--- src/rtl/lock_ctrl_if.sv ---
// Keypad-side bus of the 4-digit lock controller.
// master: keypad scanner / supervisor; slave: lock_ctrl.
interface lock_ctrl_if;
  logic        key_valid;
  logic [3:0]  key_code;
  logic        unlock;
  logic        buzzer;
  logic        lockout;
  logic [2:0]  count;
  logic [2:0]  entry_len;
  logic [15:0] cp;

  modport master (
    output key_valid, key_code,
    input  unlock, buzzer, lockout, count, entry_len, cp
  );

  modport slave (
    input  key_valid, key_code,
    output unlock, buzzer, lockout, count, entry_len, cp
  );
endinterface

--- src/rtl/lock_ctrl.sv ---
// lock_ctrl: sequencing controller for a 4-digit keypad lock.
// Collects BCD digits, checks them against the stored code on ENTER, drives
// the unlock pulse, failure counting with lockout/buzzer, and the three-step
// code-change procedure (old code, new code, confirm).
// Optional: define LOCK_CTRL_TIMEOUT_EN to discard a partial entry after
// TIMEOUT_CYCLES key-free cycles (also aborting a code change).
module lock_ctrl #(
  parameter logic [15:0] DEFAULT_CODE   = 16'h1234,
  parameter int          MAX_FAILS      = 3,
  parameter int          LOCKOUT_CYCLES = 20,
  parameter int          OPEN_CYCLES    = 8,
  parameter int          TIMEOUT_CYCLES = 50
) (
  input  logic        clk,
  input  logic        reset,
  lock_ctrl_if.slave  bus
);

  localparam int TMR_MAX = (LOCKOUT_CYCLES > OPEN_CYCLES) ? LOCKOUT_CYCLES : OPEN_CYCLES;
  localparam int TMR_W   = $clog2(TMR_MAX + 1);

  typedef enum logic [2:0] {
    S_IDLE    = 3'd0,
    S_OPEN    = 3'd1,
    S_LOCK    = 3'd2,
    S_CHG_OLD = 3'd3,
    S_CHG_NEW = 3'd4,
    S_CHG_CFM = 3'd5
  } state_t;

  state_t             state_q;
  logic [15:0]        entry_q;
  logic [2:0]         entry_len_q;
  logic [2:0]         count_q;
  logic [15:0]        cp_q;
  logic [15:0]        pend_q;
  logic [TMR_W-1:0]   timer_q;
  logic               unlock_q;
  logic               buzzer_q;
  logic               lockout_q;

  logic               is_digit_d;
  logic               is_enter_d;
  logic               is_clear_d;
  logic               is_change_d;
  logic               entry_full_d;
  logic [2:0]         fails_inc_d;
  logic               fail_lock_d;
  logic               timeout_d;

  // Append one BCD digit on the right; the first digit typed ends up in [15:12].
  function automatic logic [15:0] shift_digit(input logic [15:0] e, input logic [3:0] d);
    return {e[11:0], d};
  endfunction

  assign is_digit_d   = bus.key_valid && (bus.key_code <= 4'h9);
  assign is_enter_d   = bus.key_valid && (bus.key_code == 4'hA);
  assign is_clear_d   = bus.key_valid && (bus.key_code == 4'hB);
  assign is_change_d  = bus.key_valid && (bus.key_code == 4'hC);
  assign entry_full_d = (entry_len_q == 3'd4);
  // Failure count saturates at MAX_FAILS.
  assign fails_inc_d  = (count_q >= 3'(MAX_FAILS)) ? count_q : count_q + 3'd1;
  assign fail_lock_d  = (fails_inc_d == 3'(MAX_FAILS));

`ifdef LOCK_CTRL_TIMEOUT_EN
  localparam int IDLE_W = $clog2(TIMEOUT_CYCLES + 1);
  logic [IDLE_W-1:0] idle_q;
  logic              accepting_d;

  assign accepting_d = (state_q == S_IDLE) || (state_q == S_CHG_OLD) ||
                       (state_q == S_CHG_NEW) || (state_q == S_CHG_CFM);
  // Fires on the TIMEOUT_CYCLES-th consecutive key-free cycle with a partial entry.
  assign timeout_d   = accepting_d && !bus.key_valid && (entry_len_q != 3'd0) &&
                       (idle_q == IDLE_W'(TIMEOUT_CYCLES - 1));

  // Idle timer: counts key-free cycles while a partial entry is held.
  always_ff @(posedge clk) begin
    if (reset || bus.key_valid || !accepting_d || (entry_len_q == 3'd0) || timeout_d)
      idle_q <= '0;
    else
      idle_q <= idle_q + 1'b1;
  end
`else
  assign timeout_d = 1'b0;
`endif

  // Main sequencer: entry collection, checks, timed OPEN/LOCKOUT, code change.
  always_ff @(posedge clk) begin
    if (reset) begin
      state_q     <= S_IDLE;
      entry_q     <= '0;
      entry_len_q <= '0;
      count_q     <= '0;
      cp_q        <= DEFAULT_CODE;
      pend_q      <= '0;
      timer_q     <= '0;
      unlock_q    <= 1'b0;
      buzzer_q    <= 1'b0;
      lockout_q   <= 1'b0;
    end else begin
      case (state_q)
        // Timer was loaded with N-1, so the output stays high N cycles; keys dropped.
        S_OPEN: begin
          if (timer_q == '0) begin
            state_q  <= S_IDLE;
            unlock_q <= 1'b0;
          end else begin
            timer_q <= timer_q - 1'b1;
          end
        end

        S_LOCK: begin
          if (timer_q == '0) begin
            state_q   <= S_IDLE;
            buzzer_q  <= 1'b0;
            lockout_q <= 1'b0;
            count_q   <= '0;
          end else begin
            timer_q <= timer_q - 1'b1;
          end
        end

        // IDLE and the CHG_* states all accept keys into the entry register.
        default: begin
          if (timeout_d) begin
            entry_q     <= '0;
            entry_len_q <= '0;
            state_q     <= S_IDLE;
          end else if (is_digit_d) begin
            if (!entry_full_d) begin
              entry_q     <= shift_digit(entry_q, bus.key_code);
              entry_len_q <= entry_len_q + 3'd1;
            end
          end else if (is_clear_d) begin
            entry_q     <= '0;
            entry_len_q <= '0;
            state_q     <= S_IDLE;
          end else if (is_change_d) begin
            if (state_q == S_IDLE) begin
              entry_q     <= '0;
              entry_len_q <= '0;
              state_q     <= S_CHG_OLD;
            end
          end else if (is_enter_d) begin
            entry_q     <= '0;
            entry_len_q <= '0;
            if (!entry_full_d) begin
              // Short entry: discard; a change in progress is abandoned.
              state_q <= S_IDLE;
            end else begin
              case (state_q)
                S_IDLE, S_CHG_OLD: begin
                  if (entry_q == cp_q) begin
                    if (state_q == S_IDLE) begin
                      state_q  <= S_OPEN;
                      unlock_q <= 1'b1;
                      timer_q  <= TMR_W'(OPEN_CYCLES - 1);
                      count_q  <= '0;
                    end else begin
                      state_q <= S_CHG_NEW;
                    end
                  end else begin
                    count_q <= fails_inc_d;
                    if (fail_lock_d) begin
                      state_q   <= S_LOCK;
                      buzzer_q  <= 1'b1;
                      lockout_q <= 1'b1;
                      timer_q   <= TMR_W'(LOCKOUT_CYCLES - 1);
                    end else begin
                      state_q <= S_IDLE;
                    end
                  end
                end
                S_CHG_NEW: begin
                  pend_q  <= entry_q;
                  state_q <= S_CHG_CFM;
                end
                S_CHG_CFM: begin
                  if (entry_q == pend_q)
                    cp_q <= pend_q;
                  state_q <= S_IDLE;
                end
                default: state_q <= S_IDLE;
              endcase
            end
          end
        end
      endcase
    end
  end

  assign bus.unlock    = unlock_q;
  assign bus.buzzer    = buzzer_q;
  assign bus.lockout   = lockout_q;
  assign bus.count     = count_q;
  assign bus.entry_len = entry_len_q;
  assign bus.cp        = cp_q;

endmodule

--- src/flat_wrapper.sv ---
// flat-port wrapper written by rule: the top's interface ports become plain ports
module lock_ctrl_flat 
#(
  parameter logic [15:0] DEFAULT_CODE   = 16'h1234,
  parameter int          MAX_FAILS      = 3,
  parameter int          LOCKOUT_CYCLES = 20,
  parameter int          OPEN_CYCLES    = 8,
  parameter int          TIMEOUT_CYCLES = 50
)
  (clk, reset, bus_key_valid, bus_key_code, bus_unlock, bus_buzzer, bus_lockout, bus_count, bus_entry_len, bus_cp);
  lock_ctrl_if bus_i ();
  input  logic clk;
  input  logic reset;
  input wire logic [$bits(bus_i.key_valid)-1:0] bus_key_valid;
  input wire logic [$bits(bus_i.key_code)-1:0] bus_key_code;
  output wire logic [$bits(bus_i.unlock)-1:0] bus_unlock;
  output wire logic [$bits(bus_i.buzzer)-1:0] bus_buzzer;
  output wire logic [$bits(bus_i.lockout)-1:0] bus_lockout;
  output wire logic [$bits(bus_i.count)-1:0] bus_count;
  output wire logic [$bits(bus_i.entry_len)-1:0] bus_entry_len;
  output wire logic [$bits(bus_i.cp)-1:0] bus_cp;
  assign bus_i.key_valid = bus_key_valid;
  assign bus_i.key_code = bus_key_code;
  assign bus_unlock = bus_i.unlock;
  assign bus_buzzer = bus_i.buzzer;
  assign bus_lockout = bus_i.lockout;
  assign bus_count = bus_i.count;
  assign bus_entry_len = bus_i.entry_len;
  assign bus_cp = bus_i.cp;
  lock_ctrl #(.DEFAULT_CODE(DEFAULT_CODE), .MAX_FAILS(MAX_FAILS), .LOCKOUT_CYCLES(LOCKOUT_CYCLES), .OPEN_CYCLES(OPEN_CYCLES), .TIMEOUT_CYCLES(TIMEOUT_CYCLES)) u_core (.clk(clk), .reset(reset), .bus(bus_i));
endmodule
--- config.mk ---
export PLATFORM = ihp-sg13g2
export DESIGN_NAME = lock_ctrl_flat
export DESIGN_NICKNAME = d
export VERILOG_FILES = /design/src/rtl/lock_ctrl_if.sv /design/src/rtl/lock_ctrl.sv /design/src/flat_wrapper.sv
export SDC_FILE = /design/constraint.sdc
export NUM_CORES = 1
export LEC_CHECK = 0
export BUFFER_PORTS_ARGS = -buffer_cell sg13g2_buf_4
export CAP_MARGIN = 20
export CORE_ASPECT_RATIO = 1.25
export CORE_UTILIZATION = 55
export CTS_BUF_LIST = sg13g2_buf_4 sg13g2_buf_8
export DETAILED_ROUTE_END_ITERATION = 8
export PLACE_DENSITY = 0.84
export SETUP_SLACK_MARGIN = 0.2
export SLEW_MARGIN = 20
export SYNTH_ARGS = -nofsm -noshare
export SYNTH_HDL_FRONTEND = slang
export SYNTH_SLANG_ARGS = --single-unit
export TNS_END_PERCENT = 10
--- constraint.sdc ---
create_clock -name clk -period 3.6 [get_ports clk]
set_input_delay 0.36 -clock clk [delete_from_list [all_inputs] [get_ports clk]]
set_output_delay 0.36 -clock clk [all_outputs]
set_load 0.05 [all_outputs]
# ---- Word-level counts from Yosys, hierarchy flattened
# Index checks and enable logic that the tools add are counted.
dict set report word_totals {
  ff_bits 64
  inputBits 7
  out_inout_bits 25
  wordCells 145
}
dict set report op_classes {
  n_addsub 3
  magnitude_cmp 2
  n_eq_ne 31
  n_mux 63
  bitwise 6
  reduce_logical 31
}
# operator count
set ops {}
lappend ops {{16-bit two-way mux} 6}
lappend ops {{3-bit two-way mux} 24}
lappend ops {{5-bit two-way mux} 11}
lappend ops {{16-bit == test} 2}
lappend ops {{2-bit != test, second input constant} 12}
lappend ops {{2-bit nonzero test} 12}
lappend ops {{10-bit AND reduction} 2}
lappend ops {{9-bit AND reduction} 2}
lappend ops {{1-bit two-way mux} 17}
lappend ops {{4-bit == test, second input constant} 3}
lappend ops {{3-bit case mux with 2 select lines} 2}
lappend ops {{3-bit by 2-bit == test with 1-bit output, second input constant} 3}
lappend ops {{3-bit == test, second input constant} 3}
lappend ops {{4-bit AND reduction} 2}
lappend ops {{8-bit AND reduction} 1}
lappend ops {{4-bit nonzero test} 2}
lappend ops {{7-bit AND reduction} 1}
lappend ops {{3-bit by 1-bit adder with 3-bit output, second input constant} 2}
lappend ops {{2-bit by 1-bit != test with 1-bit output, second input constant} 3}
lappend ops {{3-bit by 2-bit != test with 1-bit output, second input constant} 2}
lappend ops {{1-bit NOT} 6}
lappend ops {{5-bit zero test} 1}
lappend ops {{5-bit by 1-bit subtractor with 5-bit output, second input constant} 1}
lappend ops {{4-bit less-or-equal comparator, second input constant} 1}
lappend ops {{10 further kinds} 15}

# ---- Depth between registers and ports, before layout
# Gate-level depths: netlist (run 1).
dict set report logic_depth {
  word_depth 12
  depth_mapped 9
}

# ---- Worst setup path before layout (run 1)
# Ideal clock, no wire load.
dict set report synth_path {
  path_kind {flip-flop to flip-flop}
  start {register u_core.entry_len_q[2] (netlist: u_core.bus.entry_len[2])}
  end {register u_core.cp_q[12] (netlist: u_core.bus.cp[12])}
  setup_time_ps 131
  t_arrival_ps 1374
  required_time_ps 3469
  path_slack_ps 2094
  stages_incl_launch_ff 8
  period_less_slack_ps 1506
  cell_sequence {dfrbpq_1 > nor2b_1 > nand2_1 > or3_1 > nor4_2 > buf_8 > nand2b_1 > nand3_1}
}
dict set report synth_between {
  elab_chain_len 2
}
# item line
set synth_rtl {}
lappend synth_rtl {{from (decl)} lock_ctrl.sv:33} ;# logic [2:0] entry_len_q;
lappend synth_rtl {{from (signal assigned)} lock_ctrl.sv:132} ;# entry_len_q <= entry_len_q + 3'd1;
lappend synth_rtl {{3-bit == test} lock_ctrl.sv:60} ;# assign entry_full_d = (entry_len_q == 3'd4);
lappend synth_rtl {{8-bit AND reduction (no source line)} n/a}
lappend synth_rtl {{to (signal assigned)} lock_ctrl.sv:180} ;# cp_q <= pend_q;
lappend synth_rtl {{to (decl)} lock_ctrl.sv:35} ;# logic [15:0] cp_q;
# Every way passes these cells.
# A chain may end at the register's enable or synchronous reset.

# ---- Worst setup path in the final report (run 1)
dict set report layout_path {
  start {register u_core.state_q[0]}
  end {register u_core.cp_q[2] (netlist: u_core.bus.cp[2])}
}
dict set report layout_between {
  elab_chain_len 4
}
# item line
set layout_rtl {}
lappend layout_rtl {{from (decl)} lock_ctrl.sv:31} ;# state_t state_q;
lappend layout_rtl {{from (signal assigned)} lock_ctrl.sv:90} ;# state_q <= S_IDLE;
lappend layout_rtl {{from (signal assigned)} lock_ctrl.sv:105} ;# state_q <= S_IDLE;
lappend layout_rtl {{from (signal assigned)} lock_ctrl.sv:114} ;# state_q <= S_IDLE;
lappend layout_rtl {{3-bit by 1-bit == test with 1-bit output / 3-bit by 2-bit == test with 1-bit output (equally long branches)} lock_ctrl.sv:101} ;# case (state_q)
lappend layout_rtl {{2-bit OR reduction (no source line)} n/a}
lappend layout_rtl {{1-bit NOT (no source line)} n/a}
lappend layout_rtl {{8-bit AND reduction (no source line) (*)} n/a}
# Mark *: on every way between the ends. The rest lies on a longest branch, timed or not.

==> results of run 1 <==
## through the flow
stage | hold slack (ps) | setup slack, ps | utilization
final | 213 | 1820 | 0.683
after global routing | 185 | 1650 | 0.683
after CTS | 202 | 1810 | 0.683
after detailed placement | 299 | 1650 | 0.648
after global placement | 291 | 1730 | 0.648
after floorplan | 275 | 2090 | -
## power by group
group | internal (W) | switching (W)
registers | 0.000957 | 0.00000308
clock network | 0.000334 | 0.000190
logic | 0.0000143 | 0.0000359
## worst max path at each step
stage | startpoint | end | slack [ps] | cells after the start
floorplan | u_core.bus.entry_len[2]$_SDFFE_PP0P_ | u_core.bus.cp[12]$_SDFFE_PP1P_ | 2090 | 7
global placement | bus_key_code[1] | u_core.entry_q[9]$_SDFFE_PP0P_ | 1730 | 9
detailed placement | bus_key_code[1] | u_core.entry_q[8]$_SDFFE_PP0P_ | 1650 | 9
CTS | u_core.entry_q[15]$_SDFFE_PP0P_ | u_core.bus.count[0]$_SDFFE_PP0P_ | 1810 | 7
global route | u_core.entry_q[15]$_SDFFE_PP0P_ | u_core.bus.count[0]$_SDFFE_PP0P_ | 1650 | 7
finish | u_core.state_q[0]$_SDFFE_PP0P_ | u_core.bus.cp[2]$_SDFFE_PP1P_ | 1820 | 8
## worst max-delay path, delay by kind of cell (launching register included)
kind	cells	cell delay (ps)
buf+inv	3	600
simple gates	5	800
flops	1	240
## layout make-up
type                       count  area (um^2)  share of cell area
clock buffer                  17          392              0.0505
inverter                      12         65.3             0.00842
multi-input combinational    308         3050               0.393
sequential                    64         3140               0.404
tie                           64          464              0.0599
timing repair buffer          59          653              0.0842
## logic make-up after synthesis
logic type	count (synthesis)
other	1
buffers and inverters	37
AOI/OAI and AO/OA	86
and+or+nand+nor	186
xor gates and xnor gates	34
muxes	2
DFF	64
## registers in the layout (all words and copies together), names as in the netlist
signal                cells
u_core.bus.count          3
u_core.bus.cp            16
u_core.bus.entry_len      3
u_core.bus.lockout        1
u_core.bus.unlock         1
u_core.entry_q           16
u_core.pend_q            16
u_core.state_q            3
u_core.timer_q            5
## metal layers
layer | GRT usage | up-vias
Metal4 | 0.000922 | 3
Metal5 | 0 | -
Metal3 | 0.114 | 126
Metal2 | 0.246 | 1466
Metal1 | - | 1626
## synthesized netlist by cell type (10+ instances only)
library cell / instances / area share
dfrbpq_1: 64 / 0.48
nand2_1: 57 / 0.064
a21oi_1: 43 / 0.060
xor2_1: 29 / 0.065
nor2_1: 26 / 0.029
nand2b_1: 23 / 0.032
o21ai_1: 20 / 0.028
a22oi_1: 17 / 0.028
buf_1: 14 / 0.016
nand3_1: 14 / 0.020
inv_1: 12 / 0.010
nand3b_1: 10 / 0.020
==> impl_metrics.py, run 1 <==
metrics = {
    "critical_path": {
        "cp_data_required_time_ps": 3800,
        "rrSetupSlack_ps": 1820,
        "cpMostUsedCell": "buf_1",
        "critPathMaxFanout": 8,
        "reg2reg_from": "u_core.state_q[0]$_SDFFE_PP0P_",
        "cp-start-kind": "register",
        "crit_arrival_ps": 1980,
        "criticalPathCategory": "reg2reg",
        "cpPeakStageDelay_ps": 270,
        "r2r_cells": 8,
        "path_cells": "buf_1, nor2b_1, nand4_1, nor4_2, buf_1, buf_1, nand2b_1, nand3_1",
        "cp-end-kind": "register",
        "worst_r2r_endpoint": "u_core.bus.cp[2]$_SDFFE_PP1P_",
        "cp_slowest_cell": "nor4_2",
    },
    "synthesis": {
        "synth-simple-area-share": 0.257,
        "syn_inst": 410,
        "synth_compound_area_frac": 0.129,
        "synth_seq_area_share": 0.482,
        "ys_types": 34,
        "synth_seq_cells": 64,
        "syn_avg_cell_area_um2": 15.9,
        "synth_comb_area_leader": "simple AND/OR/NAND/NOR gates",
        "synthFlopType": "dfrbpq_1",
        "yosys_warnings": 1,
        "syn_area_um2": 6510,
        "yosys-mux-area-fraction": 0.00557,
        "synth_xor_area_frac": 0.0758,
    },
    "power_and_ir_drop": {
        "power_w": 0.00153,
        "p_leak_nw": 261,
        "powerDensity_nw_per_um2": 198,
        "peakVddDrop_v": 0.00283,
    },
    "floorplanning": {
        "ios": 32,
        "nWellTaps": 0,
        "initial_core_util": 0.573,
        "fp.coreArea_um2": 11400,
        "die_area_um2": 20700,
        "die_w_um": 132,
        "fp.dieH_um": 157,
        "rows": 31,
    },
    "sta": {
        "tns_ps": 0,
        "drv_fanout": 1,
        "final_hold_viol_count": 0,
        "maxSlewHeadroom": 0.837,
        "tightest_slew_ps": 408,
        "setup-violations-final": 0,
        "fin_crit_ps": 1780,
        "finalMaxSlewViolations": 0,
        "period_share": 0.494,
        "rsz0062_at_grt": "false",
        "finClkSkew_ps": 5.08,
        "fmax_ghz": 0.562,
    },
    "cts": {
        "postCtsSetupRepairBufs": 0,
        "hold_buffers": 0,
        "clock_sinks": 64,
        "clkLatencyLatePin_ps": 330,
        "cts.clk_slew.worst_paths_ps": 30,
        "cts_tree": "done",
        "root_buffer": "buf_4",
        "clock_path_buffers": 2,
        "cts.htree.levels": 4,
        "cts_resized": 0,
        "cts_buffers": 17,
    },
    "layout": {
        "syn_to_final_growth_pct": 19.1,
        "nNetsFinal": 533,
        "layout.cells.most_common_list": "64 x dfrbpq_1, 64 x tiehi, 57 x nand2_1",
        "fin_cells": 524,
        "antennaDiodeCount": 0,
        "n_fill_cell": 581,
        "layout-drive-gt1-share": 0.109,
        "postLayoutCellArea_um2": 7760,
    },
    "global_route": {
        "grt_pass1_wl_mm": 19.6,
        "grt_overflow": 0,
        "antenna_found_initial": 0,
        "grt_pass1_vias": 3065,
        "grt_util_all_layers": 0.0858,
        "grt_max_degree": 17,
    },
    "flow_run": {
        "cap_viol_max_count": 0,
    },
    "routing": {
        "via_count": 3221,
        "wl_metal4_um": 860,
        "highest_layer": "Metal5",
        "wl_per_cell_um": 23.3,
        "dr.pass1.iters": 4,
        "viasPerCell": 6.15,
        "postRouteAntennaNets": 0,
        "routed_wirelength_mm": 12.2,
        "metal3_length_mm": 4.69,
        "drtIter0Drc": 299,
        "route.detailed.drc": 0,
        "metal2Wirelength_mm": 6.62,
    },
    "outcome": {
        "violations": "fanout limit",
        "outcome": "finished, violations left",
    },
    "placed_design": {
        "hpwl_mm": 9.39,
        "port-buffer-count": 31,
        "dpl_cell_area_um2": 7360,
        "post-place-cells": 507,
        "gp_congestion": 0.465,
    },
    "min_path": {
        "hold_class": "in2reg",
        "hold_start": "reset",
        "min_path_cells": 2,
        "min_to": "u_core.state_q[2]$_SDFFE_PP0P_",
    },
}
Power figures use the tool's default switching activity.
==> run 2, diff against run 1 <==
--- a/config.mk
+++ b/config.mk
@@ -11,7 +11,7 @@
 export CORE_UTILIZATION = 55
 export CTS_BUF_LIST = sg13g2_buf_4 sg13g2_buf_8
 export DETAILED_ROUTE_END_ITERATION = 8
-export PLACE_DENSITY = 0.84
+export PLACE_DENSITY = 0.87
 export SETUP_SLACK_MARGIN = 0.2
 export SLEW_MARGIN = 20
 export SYNTH_ARGS = -nofsm -noshare
==> constraint.sdc (replaced) <==
create_clock -name clk -period 1.6 [get_ports clk]
set_input_delay 0.16 -clock clk [delete_from_list [all_inputs] [get_ports clk]]
set_output_delay 0.16 -clock clk [all_outputs]
set_load 0.05 [all_outputs]
==> run 2 against run 1 <==
Against the previous run: the flow still finishes with violations (fanout limit); utilization grew 5.6 points; clock skew barely moved; critical path depth unchanged; total power increased by 130%; sequential share of layout area is 2.7 points lower; worst hold slack got worse by 180 ps; cell area is 8.2% higher; maximum frequency is 25% higher; sequential power increased by 130%; non-clock buffer count grew 39; clock-buffer cell count unchanged; combinational power increased to 2.6 times the previous value.
==> impl_metrics.py, run 2 (synthesis gave the netlist of run 1 again) <==
metrics = {
    "floorplanning": {
        "nWellTaps": 0,
        "rows": 31,
        "fp.dieH_um": 157,
        "die_area_um2": 20700,
        "fp.coreArea_um2": 11400,
        "initial_core_util": 0.573,
        "ios": 32,
        "die_w_um": 132,
    },
    "layout": {
        "antennaDiodeCount": 0,
        "nNetsFinal": 572,
        "final_common_cell": "tiehi",
        "post-route-util": 0.739,
        "layout.cells.most_common_list": "64 x tiehi, 56 x nand2_1, 48 x dfrbpq_1",
        "syn_to_final_growth_pct": 28.9,
        "postLayoutCellArea_um2": 8390,
        "layout-drive-gt1-share": 0.187,
        "fin_cells": 578,
    },
    "cts": {
        "cts.htree.levels": 4,
        "cts_tree": "done",
        "root_buffer": "buf_4",
        "hold_buffers": 0,
        "cts_buffers": 17,
        "clkLatencyLatePin_ps": 340,
        "clock_sinks": 64,
        "clock_path_buffers": 2,
        "cts.clk_slew.worst_paths_ps": 30,
    },
    "flow_run": {
        "cap_viol_max_count": 0,
    },
    "routing": {
        "viasPerCell": 6.13,
        "drtIter0Drc": 309,
        "postRouteAntennaNets": 0,
        "routed_wirelength_mm": 13.7,
        "via_count": 3543,
        "route.detailed.drc": 0,
        "wl_per_cell_um": 23.7,
        "dr.pass1.iters": 5,
    },
    "sta": {
        "tightest_slew_ps": 392,
        "final_hold_viol_count": 0,
        "fin_crit_ps": 1420,
        "fmax_ghz": 0.706,
        "drv_fanout": 1,
        "period_share": 0.886,
        "setup-violations-final": 0,
        "finalMaxSlewViolations": 0,
        "tns_ps": 0,
        "maxSlewHeadroom": 0.844,
        "finClkSkew_ps": 5.15,
        "rsz0062_at_grt": "true",
    },
    "placed_design": {
        "hpwl_mm": 9.85,
        "dpl_cell_area_um2": 7500,
        "port-buffer-count": 31,
        "gp_congestion": 0.454,
        "post-place-cells": 522,
    },
    "power_and_ir_drop": {
        "powerDensity_nw_per_um2": 424,
        "peakVddDrop_v": 0.00349,
        "p_leak_nw": 250,
    },
    "critical_path": {
        "crit_start": "u_core.state_q[2]$_SDFFE_PP0P_",
        "cp-end-kind": "register",
        "crit_arrival_ps": 1620,
        "reg2reg_from": "u_core.state_q[2]$_SDFFE_PP0P_",
        "worst_r2r_endpoint": "u_core.entry_q[14]$_SDFFE_PP0P_",
        "critPathMaxFanout": 7,
        "rrSetupSlack_ps": 180,
        "cp-start-kind": "register",
        "criticalPathCategory": "reg2reg",
        "r2r_cells": 8,
        "cp_data_required_time_ps": 1810,
        "endpoint": "u_core.entry_q[14]$_SDFFE_PP0P_",
    },
    "global_route": {
        "grt_pass1_wl_mm": 20.7,
        "grt_util_all_layers": 0.0900,
        "antenna_found_initial": 0,
        "grt_max_degree": 17,
        "grt_pass1_vias": 3253,
        "grt_overflow": 0,
    },
    "outcome": {
        "violations": "fanout limit",
        "outcome": "finished, violations left",
    },
    "min_path": {
        "hold_class": "in2reg",
    },
}
-- run 2: critical path: stages, from the launching register on --
cell and delay, ps:
dfrbpq_1 220, nor2_2 120, nand2b_1 120, a221oi_1 240, buf_2 150, buf_2 110
buf_2 140, a22oi_1 120, nor2_1 70
-- run 2: worst min-delay path by stage --
stage | endpoint | startpoint | slack, ps | depth (start not counted)
4_1_cts | u_core.entry_q[0]$_SDFFE_PP0P_ | bus_key_code[0] | 20 | 3
3_3_place_gp | u_core.timer_q[3]$_SDFFE_PP0P_ | u_core.timer_q[4]$_SDFFE_PP0P_ | 290 | 2
5_1_grt | u_core.entry_q[0]$_SDFFE_PP0P_ | bus_key_code[0] | 20 | 3
3_5_place_dp | u_core.timer_q[3]$_SDFFE_PP0P_ | u_core.timer_q[4]$_SDFFE_PP0P_ | 300 | 2
2_1_floorplan | u_core.timer_q[3]$_SDFFE_PP0P_ | u_core.timer_q[4]$_SDFFE_PP0P_ | 270 | 2
6_report | u_core.entry_q[0]$_SDFFE_PP0P_ | bus_key_code[0] | 30 | 3
-- run 2: cell type report --
class                           count  area [um^2]
Timing Repair Buffer               98         1080
Tie cell                           64          464
Fill cell                         459         2970
Inverter                           12         65.3
Sequential cell                    64         3160
Clock buffer                       17          392
Multi-Input combinational cell    308         3150
Clock inverter                     15         81.6
-- run 2: routing by layer --
layer | share of wire | routed length [um] | up-vias | track usage
Metal2 | 0.55 | 7550 | 1597 | 0.258
Metal3 | 0.35 | 4830 | 218 | 0.116
Metal5 | 0.0026 | 35 | - | 0
Metal4 | 0.095 | 1300 | 9 | 0.00530
Metal1 | - | - | 1719 | -
-- run 2: stage by stage --
stage / total power [W] / setup slack [ps] / hold slack, ps
floorplan: 0.00225 / 207 / 275
finish: 0.00356 / 183 / 29.4
detailed placement: 0.00229 / 37.4 / 300
CTS: 0.00355 / 161 / 23.9
global placement: 0.00229 / 79.9 / 294
global route: 0.00367 / 95.0 / 15.2
-- run 2: timing repair --
action                                  in CTS  in global routing
endpoints found under the setup margin      46                 60
resized for setup                           17                 38
pin swaps                                    5                 16
setup buffers                                2                 22
-- run 2: report_power, final --
part | switching (W) | internal [W]
clock network | 0.000486 | 0.000781
registers | 0.00000568 | 0.00216
logic | 0.0000894 | 0.0000414
==> run 3, diff against run 2 <==
--- a/config.mk
+++ b/config.mk
@@ -8,10 +8,10 @@
 export BUFFER_PORTS_ARGS = -buffer_cell sg13g2_buf_4
 export CAP_MARGIN = 20
 export CORE_ASPECT_RATIO = 1.25
-export CORE_UTILIZATION = 55
-export CTS_BUF_LIST = sg13g2_buf_4 sg13g2_buf_8
+export CORE_UTILIZATION = 54
 export DETAILED_ROUTE_END_ITERATION = 8
-export PLACE_DENSITY = 0.87
+export PLACE_DENSITY = 0.86
+export REMOVE_ABC_BUFFERS = 1
 export SETUP_SLACK_MARGIN = 0.2
 export SLEW_MARGIN = 20
 export SYNTH_ARGS = -nofsm -noshare
==> run 3 against run 2 <==
Against the previous run: the flow still finishes with violations (fanout limit); critical path depth unchanged; sequential share of layout area up 0.60 points; register-to-register slack better by 20 ps; total power down 2.1%; worst setup slack better by 24 ps; via count down 3.8%; utilization down 4.6 points; clock-buffer cell count unchanged; critical endpoint is now u_core.bus.cp[4]$_SDFFE_PP1P_.
==> impl_metrics.py, run 3 (synthesis gave the netlist of run 1 again) <==
metrics = {
    "critical_path": {
        "criticalPathCategory": "reg2reg",
        "cp_slowest_cell": "dfrbpq_1",
        "reg2reg_from": "u_core.bus.entry_len[2]$_SDFFE_PP0P_",
        "cp_data_required_time_ps": 1800,
        "critPathMaxFanout": 8,
        "path_cells": "nor2b_2, nand2_2, or3_1, nor4_2, buf_2, buf_8, nand2b_1, nand3_1",
        "cp-end-kind": "register",
        "crit_start": "u_core.bus.entry_len[2]$_SDFFE_PP0P_",
        "crit_buf_inv": 2,
        "cpPeakStageDelay_ps": 210,
        "crit_arrival_ps": 1590,
        "cp-start-kind": "register",
        "cp_top_family": "simple AND/OR/NAND/NOR gates",
    },
    "power_and_ir_drop": {
        "swShare": 0.152,
        "power_frac_comb": 0.039,
        "p_sw_w": 0.000530,
        "p_int_w": 0.00295,
        "sequentialPowerShare": 0.620,
        "power_w": 0.00348,
        "powerDensity_nw_per_um2": 425,
        "p_leak_nw": 272,
        "clock_power_share": 0.341,
        "peakVddDrop_v": 0.00344,
    },
    "routing": {
        "routed_wirelength_mm": 13.4,
        "postRouteAntennaNets": 0,
        "dr.pass1.iters": 4,
        "route.detailed.drc": 0,
        "viasPerCell": 6.12,
        "via_count": 3408,
        "wl_per_cell_um": 24.0,
        "drtIter0Drc": 278,
    },
    "placed_design": {
        "port-buffer-count": 31,
        "gp_congestion": 0.470,
        "post-place-cells": 525,
        "dpl_cell_area_um2": 7580,
        "hpwl_mm": 10.3,
    },
    "layout": {
        "layout.cells.most_common_list": "64 x tiehi, 60 x dfrbpq_1, 56 x nand2_1",
        "final_common_cell": "tiehi",
        "layout-drive-gt1-share": 0.163,
        "fin_cells": 557,
        "antennaDiodeCount": 0,
        "nNetsFinal": 566,
        "syn_to_final_growth_pct": 26.0,
        "postLayoutCellArea_um2": 8200,
    },
    "outcome": {
        "violations": "fanout limit",
        "outcome": "finished, violations left",
    },
    "sta": {
        "finalMaxSlewViolations": 0,
        "final_hold_viol_count": 0,
        "period_share": 0.871,
        "tightest_slew_ps": 351,
        "finClkSkew_ps": 6.57,
        "rsz0062_at_grt": "true",
        "fmax_ghz": 0.718,
        "fin_crit_ps": 1390,
        "setup-violations-final": 0,
        "maxSlewHeadroom": 0.860,
        "drv_fanout": 1,
    },
    "floorplanning": {
        "nWellTaps": 0,
        "rows": 32,
        "initial_core_util": 0.550,
        "die_w_um": 133,
        "ios": 32,
        "die_area_um2": 21000,
        "fp.dieH_um": 158,
        "fp.coreArea_um2": 11800,
    },
    "global_route": {
        "grt_pass1_vias": 3199,
        "grt_util_all_layers": 0.0909,
        "grt_overflow": 0,
        "grt_pass1_wl_mm": 21.0,
        "antenna_found_initial": 0,
        "grt_max_degree": 17,
    },
    "flow_run": {
        "cap_viol_max_count": 0,
    },
    "cts": {
        "clock_path_buffers": 2,
        "cts_buffers": 17,
        "cts.clk_slew.worst_paths_ps": 30,
        "hold_buffers": 0,
        "clock_sinks": 64,
        "clkLatencyLatePin_ps": 340,
        "cts_tree": "done",
        "root_buffer": "buf_4",
        "cts.htree.levels": 4,
    },
    "min_path": {
        "hold_start": "reset",
        "hold_class": "in2reg",
    },
}
[run 3: cell types whose count changed in the layout (fill, tap and decap cells not counted), moves of 3 or more]
cell | before | now
dfrbpq_2 | 16 | 4
dfrbpq_1 | 48 | 60
inv_1 | 27 | 12
buf_2 | 13 | 10
[run 3: timing repair]
action,4_1_cts,5_1_grt
hold endpoints to repair,0,0
pin swaps,1,12
gates resized for setup,5,19
setup buffers,1,14
endpoints found under the setup margin,43,59
[run 3: metal layers]
| layer | track usage | wire length (um) | vias to the layer above |
|---|---|---|---|
| Metal1 | - | - | 1694 |
| Metal2 | 0.264 | 7530 | 1545 |
| Metal5 | 0 | 56 | - |
| Metal3 | 0.116 | 4800 | 160 |
| Metal4 | 0.00457 | 982 | 9 |
[run 3: layout make-up]
class / instances / area [um^2]
clock buffer: 17 / 392
fill: 587 / 3640
inverter: 12 / 65.3
multi-input combinational: 308 / 3130
sequential: 64 / 3140
tie: 64 / 464
timing repair buffer: 92 / 1010
[run 3: final timing paths]
path         cells past startpoint  slack [ps]                             end
min reg2reg                      2         310  u_core.timer_q[2]$_SDFFE_PP0P_
max reg2reg                      8         210   u_core.bus.cp[4]$_SDFFE_PP1P_
max                              8         210   u_core.bus.cp[4]$_SDFFE_PP1P_
min                              2          60  u_core.state_q[2]$_SDFFE_PP0P_
[run 3: per-stage QoR]
step / hold slack, ps / setup slack (ps) / TNS [ps] / util
floorplan: 213 / -434 / -10830 / -
global placement: 284 / 147 / 0 / 0.640
detailed placement: 304 / 131 / 0 / 0.640
CTS: 36.4 / 193 / 0 / 0.676
global route: 14.9 / 135 / 0 / 0.693
finish: 55.4 / 206 / 0 / 0.693
[run 3: power groups by stage]
stage / sequential, W / clock (W) / combinational [W]
2_1_floorplan: 0.00218 / 0 / 0.0000547
3_3_place_gp: 0.00218 / 0 / 0.000124
3_5_place_dp: 0.00218 / 0 / 0.000127
4_1_cts: 0.00216 / 0.00121 / 0.000128
5_1_grt: 0.00216 / 0.00128 / 0.000150
6_report: 0.00216 / 0.00119 / 0.000136
